**src/rtl/mem_arb_pkg.sv**
```systemverilog
// Shared types and defaults for the instruction/data memory port arbiter.
// Holds the FSM and owner encodings plus the address-alignment helper.
package mem_arb_pkg;

    typedef enum logic [1:0] {
        ST_IDLE  = 2'd0,
        ST_ISSUE = 2'd1,
        ST_WAIT  = 2'd2
    } state_e;

    typedef enum logic {
        OWN_INST = 1'b0,
        OWN_DATA = 1'b1
    } owner_e;

    localparam int DEF_TIMEOUT         = 64;
    localparam int DEF_DATA_STREAK_MAX = 4;
    localparam int TIMER_W             = 8;
    localparam int STREAK_W            = 4;

    function automatic logic is_misaligned(input logic [31:0] addr);
        return addr[1:0] != 2'b00;
    endfunction

endpackage

```
**src/rtl/mem_arb_timer.sv**
```systemverilog
// Transaction timeout counter: cleared while idle, counts while a memory
// transaction is open, and flags the last allowed cycle.
module mem_arb_timer
    import mem_arb_pkg::*;
#(
    parameter int TIMEOUT = DEF_TIMEOUT
) (
    input  logic clk,
    input  logic reset,
    input  logic i_clear,
    input  logic i_run,
    output logic o_expired
);

    localparam logic [TIMER_W-1:0] LAST = TIMER_W'(TIMEOUT - 1);

    logic [TIMER_W-1:0] r_count;

    // NOTE: clocked state uses non-blocking assignments so every register
    // samples the values from before the edge, independent of block order.
    always_ff @(posedge clk or posedge reset) begin
        if (reset) begin
            r_count <= '0;
        end else if (i_clear) begin
            r_count <= '0;
        end else if (i_run && (r_count != LAST)) begin
            r_count <= r_count + 1'b1;
        end
    end

    assign o_expired = i_run && (r_count == LAST);

endmodule

```
**src/rtl/mem_port_arbiter.sv**
```systemverilog
// Shares one single-port memory between the fetch and load/store requesters,
// one transaction outstanding, with misalignment and timeout error responses.
module mem_port_arbiter
    import mem_arb_pkg::*;
#(
    parameter int TIMEOUT         = DEF_TIMEOUT,
    parameter int DATA_STREAK_MAX = DEF_DATA_STREAK_MAX
) (
    input  logic        clk,
    input  logic        reset,
    input  logic        inst_req,
    input  logic [31:0] inst_addr,
    output logic        inst_ready,
    output logic        inst_valid,
    output logic [31:0] inst_rdata,
    output logic        inst_err,
    input  logic        data_req,
    input  logic        data_we,
    input  logic [31:0] data_addr,
    input  logic [31:0] data_wdata,
    input  logic [3:0]  data_wstrb,
    output logic        data_ready,
    output logic        data_valid,
    output logic [31:0] data_rdata,
    output logic        data_err,
    output logic        mem_req,
    output logic        mem_we,
    output logic [31:0] mem_addr,
    output logic [31:0] mem_wdata,
    output logic [3:0]  mem_wstrb,
    input  logic        mem_ready,
    input  logic        mem_valid,
    input  logic [31:0] mem_rdata
);

    localparam logic [STREAK_W-1:0] STREAK_MAX = STREAK_W'(DATA_STREAK_MAX);

    state_e                r_state;
    state_e                w_next_state;
    owner_e                r_owner;
    owner_e                r_err_owner;
    logic                  r_err_pend;
    logic                  r_orphan;
    logic [STREAK_W-1:0]   r_streak;
    logic                  r_mem_we;
    logic [31:0]           r_mem_addr;
    logic [31:0]           r_mem_wdata;
    logic [3:0]            r_mem_wstrb;

    logic w_arb_en;
    logic w_inst_ok;
    logic w_data_ok;
    logic w_grant_inst;
    logic w_grant_data;
    logic w_mis;
    logic w_resp_mem;
    logic w_timeout;
    logic w_set_orphan;
    logic w_expired;
    logic w_timer_clear;

    assign w_timer_clear = (r_state == ST_IDLE);

    mem_arb_timer #(
        .TIMEOUT (TIMEOUT)
    ) u_timer (
        .clk       (clk),
        .reset     (reset),
        .i_clear   (w_timer_clear),
        .i_run     (!w_timer_clear),
        .o_expired (w_expired)
    );

    // A requester whose error response is being delivered this cycle is not
    // granted again until the next cycle.
    always_comb begin
        w_arb_en     = (r_state == ST_IDLE) && !r_orphan && !reset;
        w_inst_ok    = inst_req && !(r_err_pend && (r_err_owner == OWN_INST));
        w_data_ok    = data_req && !(r_err_pend && (r_err_owner == OWN_DATA));
        w_grant_data = w_arb_en && w_data_ok && !(w_inst_ok && (r_streak == STREAK_MAX));
        w_grant_inst = w_arb_en && w_inst_ok && !w_grant_data;
        w_mis        = is_misaligned(inst_addr);
    end

    always_ff @(posedge clk or posedge reset) begin
        if (reset) begin
            r_state <= ST_IDLE;
        end else begin
            r_state <= w_next_state;
        end
    end

    // NOTE: every signal written here gets a default first, so no branch can
    // leave one unassigned and infer a latch.
    always_comb begin
        w_next_state = r_state;
        w_resp_mem   = 1'b0;
        w_timeout    = 1'b0;
        w_set_orphan = 1'b0;

        case (r_state)
            ST_IDLE: begin
                if ((w_grant_inst && !w_mis) || w_grant_data) begin
                    w_next_state = ST_ISSUE;
                end
            end
            ST_ISSUE: begin
                if (mem_ready && mem_valid) begin
                    w_resp_mem   = 1'b1;
                    w_next_state = ST_IDLE;
                end else if (w_expired) begin
                    w_timeout    = 1'b1;
                    w_set_orphan = mem_ready;
                    w_next_state = ST_IDLE;
                end else if (mem_ready) begin
                    w_next_state = ST_WAIT;
                end
            end
            ST_WAIT: begin
                if (mem_valid) begin
                    w_resp_mem   = 1'b1;
                    w_next_state = ST_IDLE;
                end else if (w_expired) begin
                    w_timeout    = 1'b1;
                    w_set_orphan = 1'b1;
                    w_next_state = ST_IDLE;
                end
            end
            default: w_next_state = ST_IDLE;
        endcase

        inst_ready = w_grant_inst;
        data_ready = w_grant_data;
        mem_req    = (r_state == ST_ISSUE);
        mem_we     = r_mem_we;
        mem_addr   = r_mem_addr;
        mem_wdata  = r_mem_wdata;
        mem_wstrb  = r_mem_wstrb;

        inst_err   = r_err_pend && (r_err_owner == OWN_INST);
        data_err   = r_err_pend && (r_err_owner == OWN_DATA);
        inst_valid = (w_resp_mem && (r_owner == OWN_INST)) || inst_err;
        data_valid = (w_resp_mem && (r_owner == OWN_DATA)) || data_err;
        inst_rdata = (w_resp_mem && (r_owner == OWN_INST)) ? mem_rdata : '0;
        data_rdata = (w_resp_mem && (r_owner == OWN_DATA) && !r_mem_we) ? mem_rdata : '0;
    end

    always_ff @(posedge clk or posedge reset) begin
        if (reset) begin
            r_owner     <= OWN_INST;
            r_err_owner <= OWN_INST;
            r_err_pend  <= 1'b0;
            r_orphan    <= 1'b0;
            r_streak    <= '0;
            r_mem_we    <= 1'b0;
            r_mem_addr  <= '0;
            r_mem_wdata <= '0;
            r_mem_wstrb <= '0;
        end else begin
            r_err_pend <= 1'b0;

            if (w_grant_inst) begin
                r_owner  <= OWN_INST;
                r_streak <= '0;
                if (w_mis) begin
                    r_err_pend  <= 1'b1;
                    r_err_owner <= OWN_INST;
                end else begin
                    r_mem_we    <= 1'b0;
                    r_mem_addr  <= inst_addr;
                    r_mem_wdata <= '0;
                    r_mem_wstrb <= '0;
                end
            end else if (w_grant_data) begin
                r_owner     <= OWN_DATA;
                r_mem_we    <= data_we;
                r_mem_addr  <= data_addr;
                r_mem_wdata <= data_wdata;
                r_mem_wstrb <= data_wstrb;
                if (!inst_req) begin
                    r_streak <= '0;
                end else if (r_streak != STREAK_MAX) begin
                    r_streak <= r_streak + 1'b1;
                end
            end else if ((r_state == ST_IDLE) && !inst_req) begin
                r_streak <= '0;
            end

            if (w_timeout) begin
                r_err_pend  <= 1'b1;
                r_err_owner <= r_owner;
            end

            // A response that arrives after its timeout belongs to nobody.
            if (w_set_orphan) begin
                r_orphan <= 1'b1;
            end else if (r_orphan && mem_valid) begin
                r_orphan <= 1'b0;
            end
        end
    end

endmodule

```
**config.mk**
```make
export PLATFORM = ihp-sg13g2
export DESIGN_NAME = mem_port_arbiter
export DESIGN_NICKNAME = d
export VERILOG_FILES = /design/src/rtl/mem_arb_pkg.sv /design/src/rtl/mem_arb_timer.sv /design/src/rtl/mem_port_arbiter.sv
export SDC_FILE = /design/constraint.sdc
export NUM_CORES = 1
export LEC_CHECK = 0
export ABC_AREA = 1
export BUFFER_PORTS_ARGS = -buffer_cell sg13g2_buf_2
export CORE_UTILIZATION = 47
export DETAILED_ROUTE_END_ITERATION = 8
export GPL_TIMING_DRIVEN = 0
export PLACE_DENSITY_LB_ADDON = 0.3
export SLEW_MARGIN = 25
export SYNTH_ARGS = -nofsm -noshare
export SYNTH_HDL_FRONTEND = slang
export SYNTH_SLANG_ARGS = --single-unit
```
**constraint.sdc**
```tcl
create_clock -name clk -period 2.9 [get_ports clk]
set_clock_uncertainty 0.05 [all_clocks]
set_input_delay 0 -clock clk [delete_from_list [all_inputs] [get_ports clk]]
set_output_delay 0 -clock clk [all_outputs]
set_load 0.02 [all_outputs]
```
==> results.md, run 1 <==
* Startpoint Class: flip-flop
* Core Rows at 34
* Metal4 capacity usage during global routing at under 10%
* Most common cell after layout, fill and taps aside: buf_2
* Clock tree from TritonCTS: built
* Worst-Skew Late Latency at 0.32 ns
* Pins over their fanout limit at 1
* Total number of vias at approximately 5700
* Critical Path Sink Type: flip-flop
* Instance count of the mapped netlist at approximately 570
* Leakage at approximately 360 nW
* Highest cell delay on the worst timing path at approximately 0.40 ns
* Cell Area, Synth at approximately 0.008 sq mm
* Most frequent cells in the layout: buf_2 (289), dlygate4sd3_1 (108), inv_1 (97)
* Die outline area at around 0.028 sq mm
* Worst Tran Pin Value at roughly 0.26 ns
* Number of H-tree levels at 4
* Crit-path slowest cell: dlygate4sd3_1
* Final hold vios at 0
* Final core utilization at between 70% and 80%
* Max-slew headroom at the worst pin at approximately 90%
* First element of the critical path: r_state[1]
* Seq/Total Area, Yosys at roughly half
* Initial detailed-routing violation count at 394
* Layout area overhead at 61.5%
* Number of violations of the max-capacitance limit at 0
* Via count of the first global-routing pass at around 5600
* Wire length after detailed routing at just under 30000 um
* Critical path required time at 3.07 ns
* Average instance area after synthesis at approximately 14 sq um
* FF-to-FF Start: r_state[1]
* Die Ht at 167 um
* Remaining DRCs at 0
* Via-per-instance ratio at approximately 5.6
* Count of endpoints failing setup in the final report at 0
* Critical path type: reg2reg
* Power per cell area at approximately 370 mW/mm^2
* Global-route total usage across every layer at 13.8%
* Remaining global-route overflow at 0
* Number of I/O pins at roughly 280
* Max Fclk at just under 0.5 GHz
* Antenna violations before repair at 0
* Synthesis warning total at 1
* Num Clock Sinks at 87
* Count of buffers from port buffering at 278
* Post-Route Setup TNS at 0 ns
* Fraction of final layout cells sized beyond drive strength 1 at between 30 and 40%
* Cell seen most often among critical-path stages: buf_1
* Final Net Count at about 1200
* Number of tap cells inserted at 0
* Average detailed-routed wire length per instance at ~28 um
* Synth cell types at 26
* Root cell of the clock tree: buf_4
* CP arrival at 2.24 ns
* Tightest Hold Check Type: in2async
* Cells along the critical path: nor2_2 -> inv_2 -> buf_1 -> nor2_1 -> nand3_1 -> buf_1 -> nand2_1 -> buf_8 -> buf_8 -> buf_1 -> o21ai_1 -> a21oi_1 -> dlygate4sd3_1
* Critical path peak fanout at 8
* Sum of internal, switching and leakage power at about 0.0050 W
* Min Hold Slack at roughly 0.092 ns
* Total core area at around 0.017 sq mm
* Minimum clock period at a little over 2 ns
* Crit share post-route at 71.6%
* Antenna Diode Count at 0
* Global routing Metal2 resource utilization at 35.7%
* First-pass detailed-route iteration total at 4
* Worst voltage drop across the vdd grid at approximately 8.4 mV
* Effective utilization at floorplan at 48.6%
* CTS resizes at 0
* Final weighted congestion in routability-driven placement at 0.647
* CTS Buffer Depth at 2
* Run status: finished with violations
* Fill cell total of the finished layout at ~660
* Metal3 usage at between 15 and 20%
* Largest net degree at the start of global routing at 17
* RSZ-0062 raised after global routing: false
* Failing checks: max-fanout violations
* Net count after synthesis at 713
* First-pass GRT wire length at ~43000 um
* Layer with the highest usage: Metal2
* Horizontal die dimension at between 150 and 200 um
* Final number of max-transition violations at 0
* HPWL reported at the end of detailed placement at 20400 um
* Number of clock buffers inserted by TritonCTS at 17
* Clock-pin slew on the worst setup and hold paths at roughly 0.04 ns
* Post-synthesis register bit count at 87
* Final antenna-violating net count at 0
cell families after synthesis:
kind of cell,Yosys count,share of synthesized area (%)
buf+inv,127,11.0
compound gates,145,16.1
flops,87,51.9
xor+xnor,2,0.353
simple gates,213,20.7
cell usage after synthesis:
cell	instances	area share, %
nand2_2	6	0.80
dfrbpq_1	87	52
inv_4	2	0.27
nor2_2	2	0.27
nand3b_1	1	0.15
a22oi_1	1	0.13
nor2b_1	5	0.55
buf_4	7	1.2
o21ai_1	80	8.8
buf_8	4	1.1
nor4_1	1	0.13
buf_1	13	1.1
nand3_1	14	1.5
buf_2	11	1.2
nor3_2	1	0.20
nor2b_2	1	0.15
nor3_1	3	0.33
nor2_1	79	7.0
xor2_1	1	0.18
inv_1	88	5.8
nand2b_1	32	3.5
a21oi_1	63	7.0
xnor2_1	1	0.18
inv_2	2	0.18
a21o_1	1	0.15
nand2_1	68	6.0
layout make-up:
class	count	area (sq um)	area share, %
Sequential cell	87	4260	32.1
Buffer	35	390	2.94
Multi-Input combinational cell	360	3050	23.0
Inverter	92	515	3.88
Timing Repair Buffer	431	4610	34.8
Clock buffer	17	392	2.95
Clock inverter	9	49.0	0.369
report_power, final:
| part | internal [W] | total [W] | switching (W) |
|---|---|---|---|
| combinational | 0.000843 | 0.00180 | 0.000955 |
| sequential | 0.00223 | 0.00241 | 0.000176 |
| clock | 0.000425 | 0.000748 | 0.000323 |
per-stage QoR:
stage | cells | area, sq um | setup WS, ns
after floorplan | 574 | 8210 | 0.543
after global placement | 852 | 10700 | -0.195
after detailed placement | 895 | 11000 | 0.959
after CTS | 1029 | 13300 | 0.932
after global routing | 1031 | 13300 | 0.711
final | 1031 | 13300 | 0.823
path summary, 6_finish.rpt:
check	depth (start not counted)	slack, ns	endpoint
setup / recovery	13	0.82	mem_addr[27]
hold / removal	4	0.09	mem_addr[7]
setup reg to reg	13	0.82	mem_addr[27]
hold reg to reg	1	0.24	u_timer.r_count[7]
max in group asynchronous	6	2.07	mem_wstrb[1]
min in group clk	4	0.16	mem_wdata[26]
critical path: cells and delay by family (launching register included):
family / cells / cell delay [ns]
buffers and inverters: 7 / 1.09
DFF: 1 / 0.20
AOI/OAI and AO/OA: 2 / 0.26
and+or+nand+nor: 4 / 0.36
timing repair:
item | CTS | global route
hold buffers | 108 | 0
setup endpoints to repair | 0 | 0
setup buffers | 0 | 0
hold endpoints to repair | 78 | 0
per-layer routing:
layer	vias up	part of all wire (%)	wire length (um)
Metal1	2780	-	-
Metal4	2	7.0	2040
Metal5	-	0.076	22
Metal2	2694	50	14600
Metal3	254	43	12400
flip-flops by register name, indices dropped and copies added, names as in the netlist:
| signal | cells |
|---|---|
| r_owner | 1 |
| mem_wstrb | 4 |
| r_err_pend | 1 |
| mem_wdata | 32 |
| r_state | 2 |
| r_streak | 4 |
| r_err_owner | 1 |
| mem_we | 1 |
| u_timer.r_count | 8 |
| mem_addr | 32 |
| r_orphan | 1 |
No activity file was read; power rests on OpenSTA's default activity.
==> run 2, diff against run 1 <==
==> constraint.sdc (replaced) <==
create_clock -name clk -period 2.15 [get_ports clk]
set_clock_uncertainty 0.05 [all_clocks]
set_input_delay 0 -clock clk [delete_from_list [all_inputs] [get_ports clk]]
set_output_delay 0 -clock clk [all_outputs]
set_load 0.02 [all_outputs]
==> results.md, run 2 (synthesized netlist as in run 1, its figures left out) <==
* Run status: finished with violations
* Average detailed-routed wire length per instance at 28.5 um (+1.0%)
* Number of violations of the max-capacitance limit at 0 (unchanged)
* Clock-pin slew on the worst setup and hold paths at 0.04 ns (about the same)
* Highest cell delay on the worst timing path at 0.38 ns (-0.02 ns)
* Via count of the first global-routing pass at 5670 (+1.4%)
* Antenna violations before repair at 0 (unchanged)
* Crit-path slowest cell: dlygate4sd3_1
* Total core area at 0.0169 sq mm (unchanged)
* Number of tap cells inserted at 0 (unchanged)
* Number of I/O pins at 279 (unchanged)
* Worst Tran Pin Value at 0.254 ns (-0.00240 ns)
* First-pass GRT wire length at 43700 um (+1.8%)
* Startpoint Class: flip-flop
* Sw Ratio at 29.7% (+0.34 points)
* Critical path's top delay family: buffers and inverters
* Worst-Skew Late Latency at 0.33 ns (about the same)
* Horizontal die dimension at 167 um (unchanged)
* Clock tree from TritonCTS: built
* Power Internal at 0.00473 W (+35%)
* Count of buffers from port buffering at 278 (unchanged)
* Switching power at 0.00200 W (+37%)
* Minimum clock period at 1.99 ns (-0.0915 ns)
* Antenna Diode Count at 0 (unchanged)
* Final number of max-transition violations at 0 (unchanged)
* Wire length after detailed routing at 29400 um (+1.1%)
* Number of clock buffers inserted by TritonCTS at 17 (unchanged)
* Die outline area at 0.0280 sq mm (unchanged)
* Cell area reported after detailed placement at 0.0111 sq mm (about the same)
* Final hold vios at 0 (unchanged)
* Leakage at 361 nW (-0.16%)
* Root cell of the clock tree: buf_4
* Min Hold Slack at 0.0623 ns (-0.0301 ns)
* Max-slew headroom at the worst pin at 89.9% (+0.096 points)
* CP arrival at 2.15 ns (-0.09 ns)
* Global-route total usage across every layer at 13.9% (+0.15 points)
* Failing checks: max-fanout violations
* Final weighted congestion in routability-driven placement at 0.659 (+1.8%)
* Max Fclk at 0.504 GHz (+4.6%)
* Cells along the critical path: nor2_2 -> inv_2 -> buf_1 -> nor2_1 -> nand3_1 -> buf_1 -> nand2_1 -> buf_8 -> buf_8 -> buf_1 -> o21ai_1 -> a21oi_1 -> dlygate4sd3_1
* Critical Path Sink Type: flip-flop
* Count of endpoints failing setup in the final report at 0 (unchanged)
* Number of H-tree levels at 4 (unchanged)
* Worst voltage drop across the vdd grid at 9.63 mV (+14%)
* Initial detailed-routing violation count at 462 (+17%)
* Fraction of final layout cells sized beyond drive strength 1 at 32.5% (+0.36 points)
* Total number of vias at 5803 (+1.3%)
* Layout area overhead at 61.9%
* Most common cell after layout, fill and taps aside: buf_2
* Most frequent cells in the layout: buf_2 (292), dlygate4sd3_1 (110), inv_1 (96)
* Clock network fraction of total power at 15.2% (about the same)
* Final Net Count at 1164 (+0.086%)
* Crit share post-route at 92.3% (+21 points)
* Fill cell total of the finished layout at 652 (-1.1%)
* Final antenna-violating net count at 0 (unchanged)
* Effective utilization at floorplan at 48.6% (unchanged)
* Critical path type: reg2reg
* CTS Buffer Depth at 2 (unchanged)
* Finished layout cell area at 0.0133 sq mm (+0.25%)
* Largest net degree at the start of global routing at 17 (unchanged)
* Die Ht at 167 um (unchanged)
* Final setup slack of the worst path at 0.165 ns (-0.658 ns)
* Critical path peak fanout at 8 (unchanged)
* Crit path buf inv count at 7 (unchanged)
* Critical path required time at 2.31 ns (-0.76 ns)
* Remaining DRCs at 0 (unchanged)
* Pins over their fanout limit at 1 (unchanged)
* HPWL reported at the end of detailed placement at 20200 um (-0.97%)
* Sequential Power Share at 48.3% (-0.3 points)
* Share of power burned in combinational logic at 36.5% (+0.2 points)
* Via-per-instance ratio at 5.62 (+1.2%)
* First-pass detailed-route iteration total at 5 (+1)
* Remaining global-route overflow at 0 (unchanged)
* Tightest Hold Check Type: in2async
* RSZ-0062 raised after global routing: false
* Cell seen most often among critical-path stages: buf_1
* Core Rows at 34 (unchanged)
* Worst-case setup slack after placement at 0.370 ns (-0.589 ns)
* Power per cell area at 506 mW/mm^2 (+35%)
* Post-Route Setup TNS at 0 ns (unchanged)
* Num Clock Sinks at 87 (unchanged)
-- run 2: cell count changes in the layout (fill, tap and decap cells not counted), sizes merged --
| cell | previous run | this run |
|---|---|---|
| dlygate4sd3 | 108 | 110 |
| buf | 375 | 374 |
-- run 2: worst paths after layout --
path                                    startpoint                 end  slack, ns  depth (start not counted)
worst max-delay path                    r_state[1]         mem_addr[6]       0.16                         13
worst min-delay path                         reset        mem_wdata[8]       0.06                          3
worst max register to register          r_state[1]         mem_addr[6]       0.16                         13
worst min register to register  u_timer.r_count[7]  u_timer.r_count[7]       0.24                          1
max in group asynchronous                    reset        mem_addr[11]       1.16                          6
min in group clk                     data_wdata[3]        mem_wdata[3]       0.16                          4
-- run 2: repair_timing --
item                                    in CTS  in global routing
hold buffers                               110                  0
resized for setup                            0                  3
hold endpoints to repair                    81                  0
setup buffers                                0                  0
endpoints found under the setup margin       0                  3
-- run 2: layer usage --
layer | up-vias | routed length [um] | global-route usage [%]
Metal2 | 2715 | 14500 | 35.8
Metal1 | 2781 | - | -
Metal4 | 9 | 2120 | 1.50
Metal3 | 298 | 12700 | 20.5
Metal5 | - | 44 | 0
-- run 2: final cells by class --
| class | count | area, sq um | area share (%) |
|---|---|---|---|
| Clock buffer | 17 | 392 | 2.95 |
| Timing Repair Buffer | 432 | 4640 | 34.9 |
| Multi-Input combinational cell | 360 | 3050 | 22.9 |
| Inverter | 92 | 517 | 3.89 |
| Buffer | 35 | 390 | 2.93 |
| Sequential cell | 87 | 4260 | 32.0 |
| Clock inverter | 9 | 49.0 | 0.368 |
-- run 2: worst min-delay path, cell delays in order --
cell and delay [ns]:
buf_2 0.06, inv_2 0.04, buf_1 0.19
-- run 2: per-stage QoR --
step,cells,util [%],total power [W]
finish,1032,78.7,0.00672
global route,1032,78.7,0.00699
CTS,1032,78.6,0.00660
detailed placement,896,65.4,0.00521
global placement,852,63.5,0.00510
floorplan,574,-,0.00429
-- run 2: power groups by stage --
stage	clock network, W	logic (W)	registers, W
final	0.00102	0.00245	0.00325
after detailed placement	0	0.00197	0.00324
after floorplan	0	0.000758	0.00353
after global placement	0	0.00187	0.00323
after global routing	0.00108	0.00262	0.00329
after CTS	0.00101	0.00236	0.00322
==> run 3, diff against run 2 <==
--- a/config.mk
+++ b/config.mk
@@ -11,6 +11,7 @@
 export DETAILED_ROUTE_END_ITERATION = 8
 export GPL_TIMING_DRIVEN = 0
 export PLACE_DENSITY_LB_ADDON = 0.3
+export REMOVE_ABC_BUFFERS = 1
 export SLEW_MARGIN = 25
 export SYNTH_ARGS = -nofsm -noshare
 export SYNTH_HDL_FRONTEND = slang
==> results.md, run 3 (synthesized netlist as in run 1, its figures left out) <==
* Number of I/O pins at 279 (unchanged)
* Initial detailed-routing violation count at 345 (-25%)
* Clock-pin slew on the worst setup and hold paths at 0.03 ns (about the same)
* Pins over their fanout limit at 1 (unchanged)
* Count of endpoints failing setup in the final report at 0 (unchanged)
* RSZ-0062 raised after global routing: false
* Highest cell delay on the worst timing path at 0.21 ns (-0.17 ns)
* Final number of max-transition violations at 0 (unchanged)
* Number of H-tree levels at 4 (unchanged)
* Largest net degree at the start of global routing at 17 (unchanged)
* Antenna Diode Count at 0 (unchanged)
* Cell seen most often among critical-path stages: buf_2
* CP arrival at 1.91 ns (-0.24 ns)
* Critical path peak fanout at 8 (unchanged)
* Horizontal die dimension at 167 um (unchanged)
* Switching power at 0.00192 W (-3.7%)
* Leakage at 365 nW (+1.0%)
* Final weighted congestion in routability-driven placement at 0.639 (-3.0%)
* Clock tree from TritonCTS: built
* First-pass detailed-route iteration total at 5 (unchanged)
* Remaining DRCs at 0 (unchanged)
* Most frequent cells in the layout: buf_2 (290), dlygate4sd3_1 (107), inv_1 (97)
* Worst voltage drop across the vdd grid at 10.8 mV (+12%)
* Max-slew headroom at the worst pin at 89.9% (about the same)
* First-pass GRT wire length at 43500 um (-0.66%)
* Final Net Count at 1149 (-1.3%)
* Crit-path slowest cell: dfrbpq_1
* Critical Path Sink Type: output port
* Number of tap cells inserted at 0 (unchanged)
* R2R setup slack at 0.22 ns (+0.06 ns)
* CTS Buffer Depth at 2 (unchanged)
* Crit share post-route at 91.1% (-1.2 points)
* Global-route total usage across every layer at 14.0% (+0.042 points)
* Failing checks: max-fanout violations
* Share of power burned in combinational logic at 33.3% (-3.2 points)
* Clock network fraction of total power at 15.8% (+0.6 points)
* Core Rows at 34 (unchanged)
* HPWL reported at the end of detailed placement at 20700 um (+2.8%)
* Average detailed-routed wire length per instance at 29.2 um (+2.6%)
* Final antenna-violating net count at 0 (unchanged)
* Via-per-instance ratio at 5.64 (+0.32%)
* Tightest Hold Check Type: in2reg
* Die Ht at 167 um (unchanged)
* Minimum clock period at 1.96 ns (-0.0260 ns)
* Number of violations of the max-capacitance limit at 0 (unchanged)
* Antenna violations before repair at 0 (unchanged)
* Power Internal at 0.00444 W (-6.0%)
* Total number of vias at 5737 (-1.1%)
* Total core area at 0.0169 sq mm (unchanged)
* Layout area overhead at 59.2%
* Die outline area at 0.0280 sq mm (unchanged)
* Wire length after detailed routing at 29700 um (+1.1%)
* Most common cell after layout, fill and taps aside: buf_2
* Critical path required time at 2.10 ns (-0.21 ns)
* Number of clock buffers inserted by TritonCTS at 17 (unchanged)
* Fraction of final layout cells sized beyond drive strength 1 at 32.3% (-0.21 points)
* Num Clock Sinks at 87 (unchanged)
* Root cell of the clock tree: buf_4
* Run status: finished with violations
* Startpoint Class: flip-flop
* Count of buffers from port buffering at 278 (unchanged)
* Critical path type: reg2out
* Sum of internal, switching and leakage power at 0.00637 W (-5.3%)
* Worst-Skew Late Latency at 0.33 ns (about the same)
* Effective utilization at floorplan at 48.6% (unchanged)
* Power per cell area at 487 mW/mm^2 (-3.7%)
* Worst Tran Pin Value at 0.253 ns (-0.000407 ns)
* Sw Ratio at 30.2% (+0.50 points)
* Cells along the critical path: inv_1 -> nor2_1 -> inv_1 -> o21ai_1 -> nand3_1 -> nand2b_2 -> buf_2 -> buf_1 -> buf_2 -> nor2_1 -> buf_2
* Max Fclk at 0.510 GHz (+1.3%)
* Sequential Power Share at 51.0% (+2.7 points)
* Min Hold Slack at 0.155 ns (+0.0925 ns)
* Via count of the first global-routing pass at 5632 (-0.67%)
* Remaining global-route overflow at 0 (unchanged)
* Post-Route Setup TNS at 0 ns (unchanged)
* Final hold vios at 0 (unchanged)
==> run 3: cell count changes in the layout (fill, tap and decap cells not counted), sizes merged <==
cell         delta
dlygate4sd3     -3
buf            -12
==> run 3: power by group through the flow <==
| stage | Combinational (W) | Sequential, W | Clock, W |
|---|---|---|---|
| global placement | 0.00180 | 0.00324 | 0 |
| finish | 0.00212 | 0.00324 | 0.00100 |
| CTS | 0.00205 | 0.00323 | 0.00101 |
| floorplan | 0.000682 | 0.00354 | 0 |
| global route | 0.00228 | 0.00329 | 0.00108 |
| detailed placement | 0.00192 | 0.00323 | 0 |
==> run 3: repair_timing <==
item,4_1_cts,5_1_grt
pin swaps,0,5
setup buffers,0,5
resized for setup,10,12
hold buffers,107,0
endpoints found under the hold margin,79,0
endpoints found under the setup margin,38,50
==> run 3: worst max-delay path: cells and delay by family (launching register included) <==
kind            cells  cell delay, ns
buf+inv             6            0.69
simple gates        4            0.52
flops               1            0.21
compound gates      1            0.16
==> run 3: cell type report <==
type	count	area, sq um
Fill cell	691	3820
Clock buffer	17	392
Multi-Input combinational cell	360	3060
Sequential cell	87	4260
Inverter	92	515
Clock inverter	9	49.0
Timing Repair Buffer	452	4800
==> run 3: through the flow <==
| stage | setup WS, ns | std cells | util, % | instance area [sq um] |
|---|---|---|---|---|
| after global routing | 0.0280 | 1017 | 77.4 | 13100 |
| after floorplan | -1.58 | 539 | - | 7820 |
| final | 0.191 | 1017 | 77.4 | 13100 |
| after detailed placement | -0.518 | 881 | 64.0 | 10800 |
| after global placement | -3.25 | 817 | 61.2 | 10300 |
| after CTS | 0.0179 | 1013 | 77.0 | 13000 |
==> run 3: path summary, 6_finish.rpt <==
kind	startpoint	end	cells after the start
worst max-delay path	r_state[0]	data_rdata[18]	11
worst min-delay path	inst_addr[1]	mem_addr[16]	6
worst max register to register	u_timer.r_count[0]	r_orphan	8
worst min register to register	u_timer.r_count[7]	u_timer.r_count[7]	1
max in group asynchronous	reset	mem_wstrb[0]	6
min in group asynchronous	reset	mem_wdata[5]	4
==> run 3: layer usage <==
metal	GRT usage, %	routed length, um
Metal5	0	13
Metal4	2.05	2280
Metal3	20.1	12500
Metal2	36.0	14900
